[src/rtl/mem_stall_pkg.sv]
// Shared types and helpers for the memory-access stall controller.
// The watchdog build option is MEM_STALL_TIMEOUT_EN (see mem_port_fsm).
package mem_stall_pkg;

    typedef enum logic [1:0] {IDLE, REQ, WAIT, DONE} port_state_t;

    localparam int TIMEOUT_CYC_DEF = 255;

    // Width needed to hold counts 0..maxCount, never narrower than one bit.
    function automatic int cnt_width(input int maxCount);
        return (maxCount < 1) ? 1 : $clog2(maxCount + 1);
    endfunction

endpackage

[src/rtl/mem_port_fsm.sv]
// One memory port: request/done handshake FSM, read-data latch and, when
// MEM_STALL_TIMEOUT_EN is defined, a WAIT watchdog that forces completion.
module mem_port_fsm
    import mem_stall_pkg::*;
#(
    parameter int DW = 32
`ifdef MEM_STALL_TIMEOUT_EN
    , parameter int TIMEOUT_CYC = TIMEOUT_CYC_DEF
`endif
) (
    input  logic          clk_i,
    input  logic          rst_i,
    input  logic          start_i,
    input  logic          done_i,
    input  logic [DW-1:0] rdata_i,
    input  logic          release_i,
    output port_state_t   state_o,
    output logic          req_o,
    output logic [DW-1:0] rdata_hold_o,
    output logic          err_o,
    output logic          spurious_o
);

    port_state_t   state_q, state_d;
    logic [DW-1:0] rdata_q, rdata_d;

`ifdef MEM_STALL_TIMEOUT_EN
    localparam int CW = cnt_width(TIMEOUT_CYC);
    logic [CW-1:0] cnt_q, cnt_d;
    logic          err_q, err_d;
`endif

    always_comb begin
        state_d = state_q;
        rdata_d = rdata_q;
`ifdef MEM_STALL_TIMEOUT_EN
        cnt_d   = cnt_q;
        err_d   = err_q;
`endif
        case (state_q)
            IDLE: begin
                if (start_i) state_d = REQ;
            end
            REQ: begin
                if (done_i) begin
                    state_d = DONE;
                    rdata_d = rdata_i;
                end else begin
                    state_d = WAIT;
`ifdef MEM_STALL_TIMEOUT_EN
                    cnt_d   = '0;
`endif
                end
            end
            WAIT: begin
                if (done_i) begin
                    state_d = DONE;
                    rdata_d = rdata_i;
                end
`ifdef MEM_STALL_TIMEOUT_EN
                // Count reaching TIMEOUT_CYC-1 here means this is the last allowed WAIT cycle.
                else if (cnt_q == CW'(TIMEOUT_CYC - 1)) begin
                    state_d = DONE;
                    rdata_d = '1;
                    err_d   = 1'b1;
                end else begin
                    cnt_d = cnt_q + CW'(1);
                end
`endif
            end
            DONE: begin
                if (release_i) state_d = IDLE;
            end
            default: state_d = IDLE;
        endcase
    end

    always_ff @(posedge clk_i) begin
        if (rst_i) begin
            state_q <= IDLE;
            rdata_q <= '0;
`ifdef MEM_STALL_TIMEOUT_EN
            cnt_q   <= '0;
            err_q   <= 1'b0;
`endif
        end else begin
            state_q <= state_d;
            rdata_q <= rdata_d;
`ifdef MEM_STALL_TIMEOUT_EN
            cnt_q   <= cnt_d;
            err_q   <= err_d;
`endif
        end
    end

    assign state_o      = state_q;
    assign req_o        = (state_q == REQ);
    assign rdata_hold_o = rdata_q;
    assign spurious_o   = done_i && ((state_q == IDLE) || (state_q == DONE));

`ifdef MEM_STALL_TIMEOUT_EN
    assign err_o = err_q;
`else
    assign err_o = 1'b0;
`endif

endmodule

[src/rtl/mem_stall_ctrl.sv]
// Multi-port memory stall controller: freezes PC and pipeline enables until every
// outstanding access completes. Optional watchdog: MEM_STALL_TIMEOUT_EN.
module mem_stall_ctrl
    import mem_stall_pkg::*;
#(
    parameter int N_PORTS  = 2,
    parameter int N_STAGES = 4,
    parameter int DW       = 32
`ifdef MEM_STALL_TIMEOUT_EN
    , parameter int TIMEOUT_CYC = TIMEOUT_CYC_DEF
`endif
) (
    input  logic                  CLK,
    input  logic                  RST,
    input  logic [N_PORTS-1:0]    start,
    input  logic [N_PORTS-1:0]    done,
    input  logic [N_PORTS*DW-1:0] rdata,
    input  logic [N_STAGES-1:0]   enable_in,
    input  logic                  enable_pc_in,
    output logic [N_STAGES-1:0]   enable_out,
    output logic                  enable_pc_out,
    output logic [N_PORTS-1:0]    req_out,
    output logic [N_PORTS*DW-1:0] rdata_hold,
    output logic                  busy,
    output logic                  spurious,
    output logic [N_PORTS-1:0]    err
);

    port_state_t        portState [N_PORTS];
    logic [N_PORTS-1:0] idleVec, activeVec, doneVec, spurPulse;
    logic               stall, releaseAll;
    logic               spurious_q, spurious_d;

    for (genvar p = 0; p < N_PORTS; p++) begin : g_port
        mem_port_fsm #(
            .DW          (DW)
`ifdef MEM_STALL_TIMEOUT_EN
            , .TIMEOUT_CYC (TIMEOUT_CYC)
`endif
        ) u_fsm (
            .clk_i        (CLK),
            .rst_i        (RST),
            .start_i      (start[p]),
            .done_i       (done[p]),
            .rdata_i      (rdata[p*DW +: DW]),
            .release_i    (releaseAll),
            .state_o      (portState[p]),
            .req_o        (req_out[p]),
            .rdata_hold_o (rdata_hold[p*DW +: DW]),
            .err_o        (err[p]),
            .spurious_o   (spurPulse[p])
        );

        assign idleVec[p]   = (portState[p] == IDLE);
        assign activeVec[p] = (portState[p] == REQ) || (portState[p] == WAIT);
        assign doneVec[p]   = (portState[p] == DONE);
    end

    // A fresh start stalls in its own cycle so the instruction waits for REQ.
    assign stall      = (|(start & idleVec)) || (|activeVec);
    assign releaseAll = !stall && (|doneVec);
    assign busy       = |activeVec;

    assign enable_out    = enable_in & {N_STAGES{~stall}};
    assign enable_pc_out = enable_pc_in & ~stall;

    assign spurious_d = spurious_q || (|spurPulse);

    always_ff @(posedge CLK) begin
        if (RST) spurious_q <= 1'b0;
        else     spurious_q <= spurious_d;
    end

    assign spurious = spurious_q;

endmodule
[config.mk]
export PLATFORM = asap7
export DESIGN_NAME = mem_stall_ctrl
export DESIGN_NICKNAME = d
export VERILOG_FILES = /design/src/rtl/mem_stall_pkg.sv /design/src/rtl/mem_port_fsm.sv /design/src/rtl/mem_stall_ctrl.sv
export SDC_FILE = /design/constraint.sdc
export NUM_CORES = 1
export LEC_CHECK = 0
export ABC_CLOCK_PERIOD_IN_PS = 580
export BUFFER_PORTS_ARGS = -buffer_cell BUFx2_ASAP7_75t_R
export CORE_MARGIN = 1
export CORE_UTILIZATION = 52
export CORNER = TC
export DETAILED_ROUTE_END_ITERATION = 12
export PLACE_DENSITY = 0.87
export RECOVER_POWER = 50
export SLEW_MARGIN = 30
export SYNTH_ARGS = -nofsm -noshare
export SYNTH_HDL_FRONTEND = slang
export SYNTH_SLANG_ARGS = --single-unit
[constraint.sdc]
# times in ps, capacitances in fF
create_clock -name CLK -period 580 [get_ports CLK]
set_input_delay 116 -clock CLK [delete_from_list [all_inputs] [get_ports CLK]]
set_output_delay 116 -clock CLK [all_outputs]
set_load 1 [all_outputs]
Word-level counts from Yosys, hierarchy flattened
Cells that the tools add are included.
- eq/ne operators: 12
- mux-type cells: 9
- reductions and logical operators: 22
- bitwise logic cells: 4
- operators by type and width (operator ; count):
    $pmux 2 s4 ; 2
    $reduce_or 2->1 ; 6
    $mux 2 ; 5
    $ne 2x2->1 const B ; 5
    $eq 2x2->1 const B ; 4
    $logic_or 1x1->1 ; 6
    $reduce_and 3->1 ; 2
    $and 4x4->4 ; 1
    $eq 2x1->1 const B ; 2
    $logic_not 2->1 ; 2
    $reduce_and 2->1 ; 2
    $logic_and 1x1->1 ; 3
    $and 2x2->2 ; 1
    $mux 1 ; 2
    $ne 2x1->1 const B ; 1
    $and 1x1->1 ; 1
    $logic_not 1->1 ; 1
    $not 1->1 ; 1
- input bits: 75
- output and inout bits: 75
- word-level logic and storage cells: 52
- register bits: 69

Longest topological paths before layout
Gate-level depths: netlist of run 1.
- depth after elaboration: 8
- depth in mapped cells: 5
- gate-level depth less buffers: 3

Cells and area by module
A second synthesis of run 1 with hierarchy kept.
- cell total of the unflattened synthesis: 345
- area total of the unflattened synthesis: 43.011 um^2
- modules (own cells, without submodules) (module ; sequential area each (um^2) ; instances ; area an instance (um^2) ; cells each):
    mem_port_fsm ; 9.914 ; 2 ; 20.529 ; 163
    mem_stall_ctrl ; 0.292 ; 1 ; 1.954 ; 19

Least setup slack after synthesis of run 1
OpenSTA, ideal clock, no wires.
- kind: register to output
- from: register g_port[0].u_fsm.state_q[1]
- to: output busy
- buffers on the path: 1
- cell stages (with the launch flop): 4
- path slack: 289.6 ps
- data required time: 464.0 ps
- arrival time: 174.4 ps
- path through: DFFHQNx1 XOR2x2 BUFx3 OR2x2
- word-level cells in the longest chain between the ends: 3
- elaborated cells between the ends (all ways): 4
- those cells by class: 2 x eq/ne; 2 x reduce/logical
- RTL lines (element ; line ; RTL):
    start, declared ; mem_port_fsm.sv:24 ; port_state_t state_q, state_d;
    start signal, assigned ; mem_port_fsm.sv:87 ; state_q <= state_d;
    $eq 2x1->1 / $eq 2x2->1 (equally long branches) ; mem_stall_ctrl.sv:55 ; assign activeVec[p] = (portState[p] == REQ) || (portState[p] == WAIT);
    $logic_or 1x1->1 * ; mem_stall_ctrl.sv:55 ;
    $reduce_or 2->1 * ; mem_stall_ctrl.sv:62 ; assign busy = |activeVec;
    end, declared ; mem_stall_ctrl.sv:24 ; output logic busy,
Every way passes the cells marked *; elsewhere a longest branch is shown, timed or not.

Worst setup path in the final report of run 1
Ends and elaborated chain as after synthesis.

==> run_summary.xml, run 1 <==
<?xml version="1.0" encoding="UTF-8"?>
<metrics>
  <group name="clocking">
    <metric name="clk_latency" unit="ps">61</metric>
    <metric name="clock_tree_from_tritoncts" unit="">done</metric>
    <metric name="number_of_buffers_inserted_for_hold_repair_after_clock_tree_synthesis" unit="">0</metric>
    <metric name="post-cts-setup-buffer-count" unit="">0</metric>
    <metric name="tritoncts.num_buffers" unit="">9</metric>
    <metric name="cts.repair.resized" unit="">0</metric>
    <metric name="clock_tree.buffer_depth" unit="">2</metric>
    <metric name="cts.sinks" unit="">69</metric>
    <metric name="ctsHtreeMaxLevel" unit="">3</metric>
    <metric name="cts_root_buffer" unit="">BUFx2</metric>
    <metric name="path_clk_slew" unit="ps">32</metric>
  </group>
  <group name="timing">
    <metric name="holdWs" unit="ps">67.8</metric>
    <metric name="hold_viol_final" unit="">0</metric>
    <metric name="worst_slack" unit="ps">165</metric>
    <metric name="finalSetupViolations" unit="">0</metric>
    <metric name="finalSetupTns" unit="ps">0</metric>
    <metric name="slew_violations" unit="">0</metric>
    <metric name="finalWorstPathRequiredPeriod" unit="ps">415</metric>
    <metric name="max_slew.worst_pin.slew" unit="ps">209</metric>
    <metric name="fin_crit_sh" unit="%">71.5</metric>
    <metric name="skew" unit="ps">5.34</metric>
    <metric name="slew-limit-headroom" unit="%">34.8</metric>
    <metric name="fmax" unit="GHz">2.41</metric>
    <metric name="rsz0062_at_grt" unit="">false</metric>
  </group>
  <group name="global_route">
    <metric name="grt_max_degree" unit="">40</metric>
    <metric name="globalRouteOverflowTotal" unit="">0</metric>
    <metric name="first_global_vias" unit="">3401</metric>
    <metric name="grtUsageTotal" unit="%">9.56</metric>
    <metric name="global_route_wire_length_before_repair" unit="mm">1.51</metric>
  </group>
  <group name="drt">
    <metric name="m3RoutedLength" unit="microns">446</metric>
    <metric name="m2_length" unit="microns">328</metric>
    <metric name="ant_nets" unit="">0</metric>
    <metric name="viasPerCell" unit="">6.49</metric>
    <metric name="detail_route.drc_violations" unit="">0</metric>
    <metric name="drt-wirelength-per-cell" unit="microns">1.80</metric>
    <metric name="dr.first_iter.drc_count" unit="">108</metric>
    <metric name="route.final.wire_length" unit="microns">960</metric>
    <metric name="detailroute.wirelength.m4" unit="microns">94</metric>
    <metric name="dr_total_vias" unit="">3458</metric>
    <metric name="drt_first_pass_iters" unit="">4</metric>
  </group>
  <group name="setup_path">
    <metric name="worst_path_arrival_time" unit="ps">299</metric>
    <metric name="classification_of_the_worst_setup_path" unit="">register to primary output</metric>
    <metric name="critPathMaxFanout" unit="">35</metric>
    <metric name="setup.worst_path.start_class" unit="">register</metric>
    <metric name="crit_slowest_cell" unit="">XOR2x2</metric>
    <metric name="crit_path_cell_trace" unit="">XOR2x2 &gt; OR2x2 &gt; BUFx2</metric>
    <metric name="regToRegSetupSlack" unit="ps">226</metric>
    <metric name="critical_path.endpoint_type" unit="">primary output</metric>
    <metric name="worst_ep_required_time" unit="ps">464</metric>
    <metric name="critical-path-max-stage-delay" unit="ps">94</metric>
  </group>
  <group name="floorplanning">
    <metric name="num_io_pins" unit="">150</metric>
    <metric name="core-area" unit="sq um">80.4</metric>
    <metric name="rows" unit="">33</metric>
    <metric name="start_util" unit="%">53.0</metric>
    <metric name="die_w" unit="microns">11.1</metric>
    <metric name="floorplan.die_area" unit="sq um">122</metric>
    <metric name="die_height" unit="microns">11.1</metric>
  </group>
  <group name="synth">
    <metric name="synth_top_area_cell" unit="">DFFHQNx1</metric>
    <metric name="ys_seq_area_share" unit="%">47.2</metric>
    <metric name="postSynthCellCount" unit="">335</metric>
    <metric name="ys_top_cells_by_area" unit="">DFFHQNx1 47%, OA211x2 19%, AO21x1 14%</metric>
    <metric name="synth_most_common_cell" unit="">INVx1</metric>
    <metric name="netlist-cell-type-count" unit="">17</metric>
    <metric name="async_flop_share" unit="%">0</metric>
    <metric name="number_of_storage_elements_in_the_synthesis_netlist" unit="">69</metric>
    <metric name="netlist_top_cells_count" unit="">72 x INVx1, 69 x DFFHQNx1, 68 x AO21x1, 68 x OA211x2, 19 x BUFx2</metric>
    <metric name="synthFlopType" unit="">DFFHQNx1</metric>
    <metric name="syn-mean-instance-area" unit="sq um">0.127</metric>
    <metric name="post_synthesis_instance_area" unit="sq um">42.6</metric>
    <metric name="yosysWarnings" unit="">1</metric>
    <metric name="synth_top_area_share" unit="%">47.2</metric>
  </group>
  <group name="power">
    <metric name="vdd_ir_drop_max" unit="uV">1810</metric>
    <metric name="pleak" unit="nW">48.3</metric>
    <metric name="power_per_cell_area" unit="nW/um^2">7010</metric>
  </group>
  <group name="cells_and_area">
    <metric name="multi_input_comb_area" unit="sq um">16.8</metric>
    <metric name="num_antenna_cells" unit="">0</metric>
    <metric name="layout-area-overhead-vs-synth" unit="%">26.9</metric>
    <metric name="layout.nets" unit="">539</metric>
    <metric name="post-route-cell-area" unit="sq um">54.1</metric>
    <metric name="drive_above_1_share" unit="%">52.5</metric>
    <metric name="final-seq-area" unit="sq um">20.1</metric>
    <metric name="filler_cell_count" unit="">428</metric>
    <metric name="layoutNonFillerInstCount" unit="">533</metric>
  </group>
  <group name="placement">
    <metric name="finalWeightedCongestion" unit="">0.546</metric>
    <metric name="post_place_cell_area" unit="sq um">53.0</metric>
    <metric name="hpwlAfterDp" unit="microns">710</metric>
    <metric name="preCtsSetupSlack" unit="ps">240</metric>
    <metric name="numPortBuffers" unit="">147</metric>
    <metric name="place.detailed.instances" unit="">519</metric>
  </group>
  <group name="outcome">
    <metric name="outcome" unit="">completed</metric>
  </group>
  <group name="hold_path">
    <metric name="hold_class" unit="">register to register</metric>
  </group>
  <group name="run">
    <metric name="maxCapViolations" unit="">0</metric>
  </group>
</metrics>
-- worst paths after layout --
check                                                 from                          endpoint  cells after the start
worst min-delay path                              spurious                          spurious                      2
worst max-delay path            g_port[0].u_fsm.state_o[1]                              busy                      3
worst min register to register                    spurious                          spurious                      2
worst max register to register  g_port[1].u_fsm.state_o[1]  g_port[1].u_fsm.rdata_hold_o[14]                      3
-- power breakdown --
part           switching (mW)  internal, mW  total, mW
Clock                  0.0467        0.0299     0.0766
Combinational          0.0567        0.0676      0.124
Sequential            0.00677         0.171      0.178
-- worst max-delay path: cells and delay by family (launching register included) --
family	cells	cell delay [ps]
xor+xnor	1	94
buf+inv	1	19
flops	1	76
simple gates	1	40
-- layout by cell type (no fill, tap or decap) --
| cell | Yosys | final |
|---|---|---|
| AND3x1 | 5 | 5 |
| XOR2x2 | 2 | 2 |
| BUFx4f | 0 | 1 |
| OAI21x1 | 2 | 2 |
| OAI22x1 | 1 | 1 |
| AND2x2 | 4 | 4 |
| BUFx10 | 0 | 1 |
| OA21x2 | 3 | 3 |
| OR2x2 | 3 | 3 |
| BUFx2 | 19 | 159 |
| TIELOx1 | 1 | 2 |
| INVx3 | 0 | 1 |
| INVx1 | 72 | 72 |
| DFFHQNx1 | 69 | 69 |
| AO21x1 | 68 | 68 |
| NAND2x1 | 2 | 3 |
| OA221x2 | 2 | 2 |
| OA211x2 | 68 | 68 |
| NAND2x2 | 2 | 1 |
-- cell families after synthesis --
family | share of synthesized area (%)
AOI/OAI and AO/OA | 35.3
xor gates and xnor gates | 0.753
buffers and inverters | 13.1
DFF | 47.2
other | 0.103
and+or+nand+nor | 3.56
-- routing by layer --
metal,track usage [%],up-vias,part of all wire (%)
M7,0,-,0
M6,0,0,0
M5,6.18,0,9.4
M4,3.78,106,9.8
M3,18.3,240,46
M2,19.0,1732,34
M1,-,1380,-
-- per-stage QoR --
stage | power [mW] | util [%]
CTS | 0.380 | 67.4
floorplan | 0.278 | -
global route | 0.390 | 67.3
finish | 0.379 | 67.3
detailed placement | 0.309 | 65.9
global placement | 0.307 | 65.9
-- cell type report --
class / count / share of cell area (%)
clock inverter: 1 / 0.135
sequential: 69 / 37.2
tie: 2 / 0.162
clock buffer: 13 / 2.08
multi-input combinational: 162 / 31.1
timing repair buffer: 148 / 20.0
tap: 66 / 3.56
inverter: 72 / 5.82
-- flip-flops by register name, summed over array words and instances, names as in the netlist --
signal and flops:
g_port.u_fsm.rdata_hold_o 64, g_port.u_fsm.state_o 4, spurious 1
Power figures use the tool's default switching activity.
==> inputs of run 2 (changes only) <==
- ABC_AREA: not set -> 1
- ABC_CLOCK_PERIOD_IN_PS: 580 -> 411
- CORE_UTILIZATION: 52 -> 49
- PLACE_DENSITY: 0.87 -> 0.83
- clock period: 580 -> 411 ps (I/O delays scaled with it)
==> run 2 against run 1 <==
  * Critical path depth up 2
  * Clock skew up 0.11 ps
  * Cell area up 3.2%
  * Register-to-register slack worse by 130 ps
  * First-iteration DRC count down 18%
  * Global-route usage down 1.2 points
  * Via count down 6.5%
  * Clock power up 88%
  * Area after synthesis up 0.75%
  * Sequential share of layout area down 1.1 points
  * Synthesized cell count up 1.5%
==> run_summary.xml, run 2 <==
<?xml version="1.0" encoding="UTF-8"?>
<metrics>
  <group name="setup_path">
    <metric name="crit_path_frequent_cell" unit="">NOR2x1</metric>
    <metric name="crit_path_cell_trace" unit="">NAND2x1 &gt; NOR2x1 &gt; NOR2x1 &gt; AND3x1 &gt; BUFx2</metric>
    <metric name="critical-path-top-delay-family" unit="">simple AND/OR/NAND/NOR gates</metric>
    <metric name="timing.rr.start" unit="">g_port[0].u_fsm.state_o[0]</metric>
    <metric name="regToRegSetupSlack" unit="ps">91</metric>
    <metric name="worstPathBufferInverterCount" unit="">1</metric>
    <metric name="critical_path.endpoint_type" unit="">primary output</metric>
    <metric name="critPathMaxFanout" unit="">7</metric>
    <metric name="critical-path-max-stage-delay" unit="ps">76</metric>
    <metric name="r2r_cells" unit="">5</metric>
    <metric name="setup.worst_path.start_class" unit="">register</metric>
    <metric name="classification_of_the_worst_setup_path" unit="">register to primary output</metric>
    <metric name="worst_ep_required_time" unit="ps">329</metric>
    <metric name="crit_slowest_cell" unit="">DFFHQNx1</metric>
    <metric name="worst_r2r_endpoint" unit="">g_port[0].u_fsm.rdata_hold_o[9]</metric>
    <metric name="worst_path_arrival_time" unit="ps">277</metric>
  </group>
  <group name="global_route">
    <metric name="global_route_wire_length_before_repair" unit="mm">1.39</metric>
    <metric name="globalRouteOverflowTotal" unit="">0</metric>
    <metric name="first_global_vias" unit="">3280</metric>
    <metric name="grt_max_degree" unit="">50</metric>
    <metric name="grtUsageTotal" unit="%">8.38</metric>
  </group>
  <group name="synth">
    <metric name="yosysWarnings" unit="">1</metric>
    <metric name="netlist-cell-type-count" unit="">19</metric>
    <metric name="async_flop_share" unit="%">0</metric>
    <metric name="ys_seq_area_share" unit="%">46.9</metric>
    <metric name="post_synthesis_instance_area" unit="sq um">42.9</metric>
    <metric name="number_of_storage_elements_in_the_synthesis_netlist" unit="">69</metric>
    <metric name="synth_most_common_cell" unit="">INVx1</metric>
    <metric name="netlist_top_cells_count" unit="">78 x INVx1, 69 x DFFHQNx1, 68 x NAND2x1</metric>
    <metric name="syn-mean-instance-area" unit="sq um">0.126</metric>
    <metric name="ys_top_cells_by_area" unit="">DFFHQNx1 47%, OA211x2 17%, NAND2x1 14%</metric>
    <metric name="postSynthCellCount" unit="">340</metric>
    <metric name="synth_top_area_share" unit="%">46.9</metric>
    <metric name="synthFlopType" unit="">DFFHQNx1</metric>
    <metric name="synth_top_area_cell" unit="">DFFHQNx1</metric>
  </group>
  <group name="drt">
    <metric name="detailroute.wirelength.m4" unit="microns">145</metric>
    <metric name="route.final.wire_length" unit="microns">877</metric>
    <metric name="viasPerCell" unit="">5.86</metric>
    <metric name="drt-wirelength-per-cell" unit="microns">1.59</metric>
    <metric name="dr_total_vias" unit="">3232</metric>
    <metric name="drt_first_pass_iters" unit="">3</metric>
    <metric name="dr.first_iter.drc_count" unit="">89</metric>
    <metric name="m3RoutedLength" unit="microns">360</metric>
    <metric name="m2_length" unit="microns">307</metric>
    <metric name="ant_nets" unit="">0</metric>
    <metric name="detail_route.drc_violations" unit="">0</metric>
  </group>
  <group name="power">
    <metric name="power_per_cell_area" unit="nW/um^2">17000</metric>
    <metric name="pleak" unit="nW">48.3</metric>
    <metric name="vdd_ir_drop_max" unit="uV">3970</metric>
  </group>
  <group name="floorplanning">
    <metric name="die_height" unit="microns">11.4</metric>
    <metric name="core-area" unit="sq um">85.3</metric>
    <metric name="die_w" unit="microns">11.4</metric>
    <metric name="num_io_pins" unit="">150</metric>
    <metric name="start_util" unit="%">50.4</metric>
    <metric name="floorplan.die_area" unit="sq um">129</metric>
    <metric name="rows" unit="">34</metric>
  </group>
  <group name="timing">
    <metric name="finalSetupTns" unit="ps">0</metric>
    <metric name="max_slew.worst_pin.slew" unit="ps">154</metric>
    <metric name="fin_crit_sh" unit="%">87.3</metric>
    <metric name="hold_viol_final" unit="">0</metric>
    <metric name="rsz0062_at_grt" unit="">false</metric>
    <metric name="skew" unit="ps">5.44</metric>
    <metric name="slew-limit-headroom" unit="%">51.9</metric>
    <metric name="finalWorstPathRequiredPeriod" unit="ps">359</metric>
    <metric name="slew_violations" unit="">0</metric>
    <metric name="fmax" unit="GHz">2.79</metric>
    <metric name="worst_slack" unit="ps">52.2</metric>
    <metric name="finalSetupViolations" unit="">0</metric>
  </group>
  <group name="placement">
    <metric name="hpwlAfterDp" unit="microns">691</metric>
    <metric name="finalWeightedCongestion" unit="">0.559</metric>
    <metric name="numPortBuffers" unit="">147</metric>
    <metric name="preCtsSetupSlack" unit="ps">110</metric>
  </group>
  <group name="cells_and_area">
    <metric name="num_antenna_cells" unit="">0</metric>
    <metric name="flip_flop_count_of_the_largest_register_all_copies_and_words_added" unit="">64</metric>
    <metric name="layout.nets" unit="">554</metric>
    <metric name="final_cell_mix" unit="">158 x BUFx2, 78 x INVx1, 69 x NAND2x1, 69 x DFFHQNx1, 64 x OA211x2</metric>
    <metric name="drive_above_1_share" unit="%">49.2</metric>
    <metric name="layout-area-overhead-vs-synth" unit="%">29.9</metric>
    <metric name="layout_commonest_cell" unit="">BUFx2</metric>
    <metric name="final_util" unit="%">65.4</metric>
  </group>
  <group name="clocking">
    <metric name="clk_latency" unit="ps">61</metric>
    <metric name="clock_tree_from_tritoncts" unit="">done</metric>
    <metric name="ctsHtreeMaxLevel" unit="">3</metric>
    <metric name="tritoncts.num_buffers" unit="">9</metric>
    <metric name="clock_tree.buffer_depth" unit="">2</metric>
    <metric name="cts_root_buffer" unit="">BUFx2</metric>
    <metric name="cts.sinks" unit="">69</metric>
    <metric name="cts.repair.resized" unit="">0</metric>
    <metric name="post-cts-setup-buffer-count" unit="">0</metric>
    <metric name="number_of_buffers_inserted_for_hold_repair_after_clock_tree_synthesis" unit="">0</metric>
    <metric name="path_clk_slew" unit="ps">33</metric>
  </group>
  <group name="outcome">
    <metric name="outcome" unit="">completed</metric>
  </group>
  <group name="hold_path">
    <metric name="holdCritStartpoint" unit="">RST</metric>
    <metric name="hold_class" unit="">primary input to register</metric>
    <metric name="min_delay_path_depth" unit="">2</metric>
    <metric name="worstHoldEndpoint" unit="">g_port[0].u_fsm.state_o[1]</metric>
  </group>
  <group name="run">
    <metric name="maxCapViolations" unit="">0</metric>
  </group>
</metrics>
[run 2: cell types whose count changed after synthesis, sizes merged, moves of 6 or more]
cell and change:
AO21 -67, NAND2 +66, NOR2 +10, BUF -8, AOI21 +6, INV +6
[run 2: layer usage]
layer | track usage (%) | up-vias | part of all wire, %
M1 | - | 1347 | -
M2 | 17.0 | 1589 | 35
M3 | 14.6 | 222 | 41
M4 | 5.84 | 74 | 17
M5 | 4.34 | 0 | 7.3
M6 | 0 | 0 | 0
M7 | 0 | - | 0
[run 2: cell type report]
| type | count | area, sq um |
|---|---|---|
| clock inverter | 1 | 0.0729 |
| multi-input combinational | 169 | 17.2 |
| sequential | 69 | 20.1 |
| tap | 68 | 1.98 |
| tie | 2 | 0.0875 |
| clock buffer | 15 | 1.76 |
| inverter | 78 | 3.41 |
| timing repair buffer | 150 | 11.2 |
| fill | 480 | 29.5 |
[run 2: worst max path at each step]
stage | from | to | slack, ps | cells after the start
floorplan | g_port[1].u_fsm.state_o[0] | enable_out[0] | 153 | 3
global placement | g_port[1].u_fsm.state_o[0] | g_port[1].u_fsm.rdata_hold_o[8] | 116 | 5
detailed placement | g_port[1].u_fsm.state_o[0] | g_port[1].u_fsm.rdata_hold_o[7] | 110 | 5
CTS | g_port[1].u_fsm.state_o[0] | enable_out[0] | 51 | 4
global route | g_port[0].u_fsm.state_o[0] | enable_pc_out | 34 | 5
finish | g_port[0].u_fsm.state_o[0] | enable_out[3] | 52 | 5
[run 2: cell families after synthesis]
logic type / synth area share [%]
simple gates: 18.2
buf+inv: 12.8
xor+xnor: 0.747
other cells: 0.102
compound gates: 21.3
flops: 46.9
[run 2: per-stage QoR]
stage	hold WS (ps)	power, mW	area, sq um	std cells
floorplan	66.5	0.712	43.0	341
finish	36.2	0.947	55.8	552
global placement	69.2	0.810	54.0	536
detailed placement	70.0	0.816	54.0	536
CTS	33.6	0.954	55.9	552
global route	30.4	0.985	55.8	552
[run 2: power by group]
part | internal, mW | switching [mW] | total, mW
clock | 0.0762 | 0.0677 | 0.144
combinational | 0.214 | 0.203 | 0.418
sequential | 0.330 | 0.0552 | 0.386
total | 0.621 | 0.326 | 0.947
[run 2: worst reg2reg max path, stage by stage (launching register included)]
cell and delay, ps:
DFFHQNx1 76, XOR2x2 45, NAND2x1 64, BUFx6f 57
NAND2x1 35, OA211x2 39
==> inputs of run 3 (changes only) <==
- ABC_CLOCK_PERIOD_IN_PS: 411 -> 370
- clock period: 411 -> 370 ps (I/O delays scaled with it)
==> run 3 against run 2 <==
  * Highest routed layer unchanged
  * Critical endpoint is now enable_pc_out
  * Sequential power up 11%
  * Sequential cell count unchanged
  * Utilization up 0.39 points
  * Clock skew down 0.11 ps
==> run_summary.xml, run 3 (synthesis results as in run 2) <==
<?xml version="1.0" encoding="UTF-8"?>
<metrics>
  <group name="cells_and_area">
    <metric name="final_cell_mix" unit="">156 x BUFx2, 78 x INVx1, 70 x NAND2x1</metric>
    <metric name="layout-area-overhead-vs-synth" unit="%">30.7</metric>
    <metric name="flip_flop_count_of_the_largest_register_all_copies_and_words_added" unit="">64</metric>
    <metric name="post-route-cell-area" unit="sq um">56.1</metric>
    <metric name="final_util" unit="%">65.8</metric>
    <metric name="filler_cell_count" unit="">490</metric>
    <metric name="drive_above_1_share" unit="%">49.0</metric>
    <metric name="layout.nets" unit="">555</metric>
    <metric name="layout_commonest_cell" unit="">BUFx2</metric>
    <metric name="num_antenna_cells" unit="">0</metric>
  </group>
  <group name="clocking">
    <metric name="post-cts-setup-buffer-count" unit="">0</metric>
    <metric name="cts.repair.resized" unit="">0</metric>
    <metric name="ctsHtreeMaxLevel" unit="">3</metric>
    <metric name="clock_tree.buffer_depth" unit="">2</metric>
    <metric name="number_of_buffers_inserted_for_hold_repair_after_clock_tree_synthesis" unit="">0</metric>
    <metric name="clk_latency" unit="ps">61</metric>
    <metric name="path_clk_slew" unit="ps">33</metric>
    <metric name="clock_tree_from_tritoncts" unit="">done</metric>
    <metric name="cts_root_buffer" unit="">BUFx2</metric>
    <metric name="cts.sinks" unit="">69</metric>
    <metric name="tritoncts.num_buffers" unit="">9</metric>
  </group>
  <group name="timing">
    <metric name="fmax" unit="GHz">2.84</metric>
    <metric name="fin_crit_sh" unit="%">95.0</metric>
    <metric name="slew-limit-headroom" unit="%">59.7</metric>
    <metric name="max_slew.worst_pin.slew" unit="ps">129</metric>
    <metric name="finalSetupViolations" unit="">0</metric>
    <metric name="skew" unit="ps">5.33</metric>
    <metric name="rsz0062_at_grt" unit="">false</metric>
    <metric name="slew_violations" unit="">0</metric>
    <metric name="hold_viol_final" unit="">0</metric>
    <metric name="finalSetupTns" unit="ps">0</metric>
    <metric name="finalWorstPathRequiredPeriod" unit="ps">352</metric>
  </group>
  <group name="placement">
    <metric name="finalWeightedCongestion" unit="">0.569</metric>
    <metric name="post_place_cell_area" unit="sq um">54.2</metric>
    <metric name="numPortBuffers" unit="">147</metric>
    <metric name="hpwlAfterDp" unit="microns">678</metric>
  </group>
  <group name="setup_path">
    <metric name="critical-path-max-stage-delay" unit="ps">76</metric>
    <metric name="worstPathBufferInverterCount" unit="">1</metric>
    <metric name="crit_slowest_cell" unit="">DFFHQNx1</metric>
    <metric name="classification_of_the_worst_setup_path" unit="">register to primary output</metric>
    <metric name="worst_path_arrival_time" unit="ps">278</metric>
    <metric name="critPathMaxFanout" unit="">7</metric>
    <metric name="worst_ep_required_time" unit="ps">296</metric>
    <metric name="crit_path_frequent_cell" unit="">NOR2x1</metric>
    <metric name="critical_path.endpoint_type" unit="">primary output</metric>
    <metric name="critical-path-top-delay-family" unit="">simple AND/OR/NAND/NOR gates</metric>
    <metric name="setup.worst_path.start_class" unit="">register</metric>
    <metric name="crit_path_cell_trace" unit="">NAND2x1 &gt; NOR2x1 &gt; NOR2x1 &gt; AND3x1 &gt; BUFx2</metric>
  </group>
  <group name="floorplanning">
    <metric name="die_height" unit="microns">11.4</metric>
    <metric name="floorplan.die_area" unit="sq um">129</metric>
    <metric name="rows" unit="">34</metric>
    <metric name="core-area" unit="sq um">85.3</metric>
    <metric name="die_w" unit="microns">11.4</metric>
    <metric name="start_util" unit="%">50.4</metric>
    <metric name="num_io_pins" unit="">150</metric>
  </group>
  <group name="drt">
    <metric name="dr.first_iter.drc_count" unit="">137</metric>
    <metric name="ant_nets" unit="">0</metric>
    <metric name="viasPerCell" unit="">5.81</metric>
    <metric name="detail_route.drc_violations" unit="">0</metric>
    <metric name="drt-wirelength-per-cell" unit="microns">1.57</metric>
    <metric name="m2_length" unit="microns">303</metric>
    <metric name="m3RoutedLength" unit="microns">345</metric>
    <metric name="detailroute.wirelength.m4" unit="microns">153</metric>
    <metric name="route.final.wire_length" unit="microns">869</metric>
    <metric name="dr_total_vias" unit="">3209</metric>
    <metric name="drt_first_pass_iters" unit="">4</metric>
  </group>
  <group name="power">
    <metric name="pleak" unit="nW">49.0</metric>
    <metric name="share_seq_of_total_power" unit="%">40.0</metric>
    <metric name="p_sw_share" unit="%">33.7</metric>
    <metric name="comb_power_share" unit="%">43.6</metric>
    <metric name="power_per_cell_area" unit="nW/um^2">19100</metric>
    <metric name="vdd_ir_drop_max" unit="uV">5560</metric>
    <metric name="switching_power" unit="uW">361</metric>
    <metric name="total_power" unit="mW">1.07</metric>
    <metric name="p_int" unit="uW">709</metric>
    <metric name="clkPwrFrac" unit="%">16.4</metric>
  </group>
  <group name="global_route">
    <metric name="globalRouteOverflowTotal" unit="">0</metric>
    <metric name="first_global_vias" unit="">3225</metric>
    <metric name="gr-usage-m4" unit="%">6.10</metric>
    <metric name="grt_max_degree" unit="">52</metric>
    <metric name="grtUsageTotal" unit="%">8.34</metric>
    <metric name="busiest_metal_layer_after_global_routing" unit="">M2</metric>
    <metric name="global_route_wire_length_before_repair" unit="mm">1.39</metric>
    <metric name="global_route_m2_utilization" unit="%">17.4</metric>
    <metric name="grt.m3_usage" unit="%">14.0</metric>
  </group>
  <group name="outcome">
    <metric name="outcome" unit="">completed</metric>
  </group>
  <group name="run">
    <metric name="maxCapViolations" unit="">0</metric>
  </group>
  <group name="hold_path">
    <metric name="hold_class" unit="">primary input to register</metric>
  </group>
</metrics>
==> run 3: cell types whose count changed in the layout (fill, tap and decap cells not counted) <==
cell	change
BUFx10	+4
INVx3	-1
BUFx3	+1
NAND2x2	-1
BUFx2	-2
BUFx6f	-2
NAND2x1	+1
==> run 3: per-layer routing <==
layer | up-vias | share of wire [%]
M1 | 1348 | -
M2 | 1558 | 35
M3 | 225 | 40
M4 | 78 | 18
M5 | 0 | 7.6
M6 | 0 | 0
M7 | - | 0
==> run 3: metrics by stage <==
stage	worst slack (ps)	std cells	hold slack [ps]
final	18.4	552	28.0
after global routing	1.91	552	22.9
after CTS	17.1	552	26.4
after detailed placement	91.7	537	68.9
after global placement	98.2	537	68.9
after floorplan	120	341	66.5
==> run 3: final timing paths <==
| path | slack, ps | start | end | cells past startpoint |
|---|---|---|---|---|
| hold reg to reg | 68 | spurious | spurious | 2 |
| setup / recovery | 18 | g_port[0].u_fsm.state_o[0] | enable_pc_out | 5 |
| hold / removal | 28 | RST | g_port[0].u_fsm.state_o[1] | 2 |
| setup reg to reg | 62 | g_port[0].u_fsm.state_o[0] | g_port[0].u_fsm.rdata_hold_o[21] | 5 |
==> run 3: layout make-up <==
class	count	area [sq um]	area share (%)
sequential	69	20.1	35.8
multi-input combinational	169	17.1	30.5
tap	68	1.98	3.53
inverter	78	3.41	6.08
clock buffer	15	2.03	3.61
tie	2	0.0875	0.156
timing repair buffer	151	11.4	20.2
==> run 3: worst reg2reg max path, stage by stage, from the launching register on <==
cell and delay (ps):
DFFHQNx1 76, XOR2x2 45, NAND2x1 58, BUFx10 63, NAND2x1 25, OA211x2 37
==> run 3: power groups by stage <==
stage	Sequential [mW]	Combinational, mW	Clock [mW]
2_1_floorplan	0.434	0.357	0
3_3_place_gp	0.438	0.465	0
3_5_place_dp	0.440	0.470	0
4_1_cts	0.428	0.473	0.178
5_1_grt	0.433	0.495	0.185
6_report	0.428	0.466	0.176
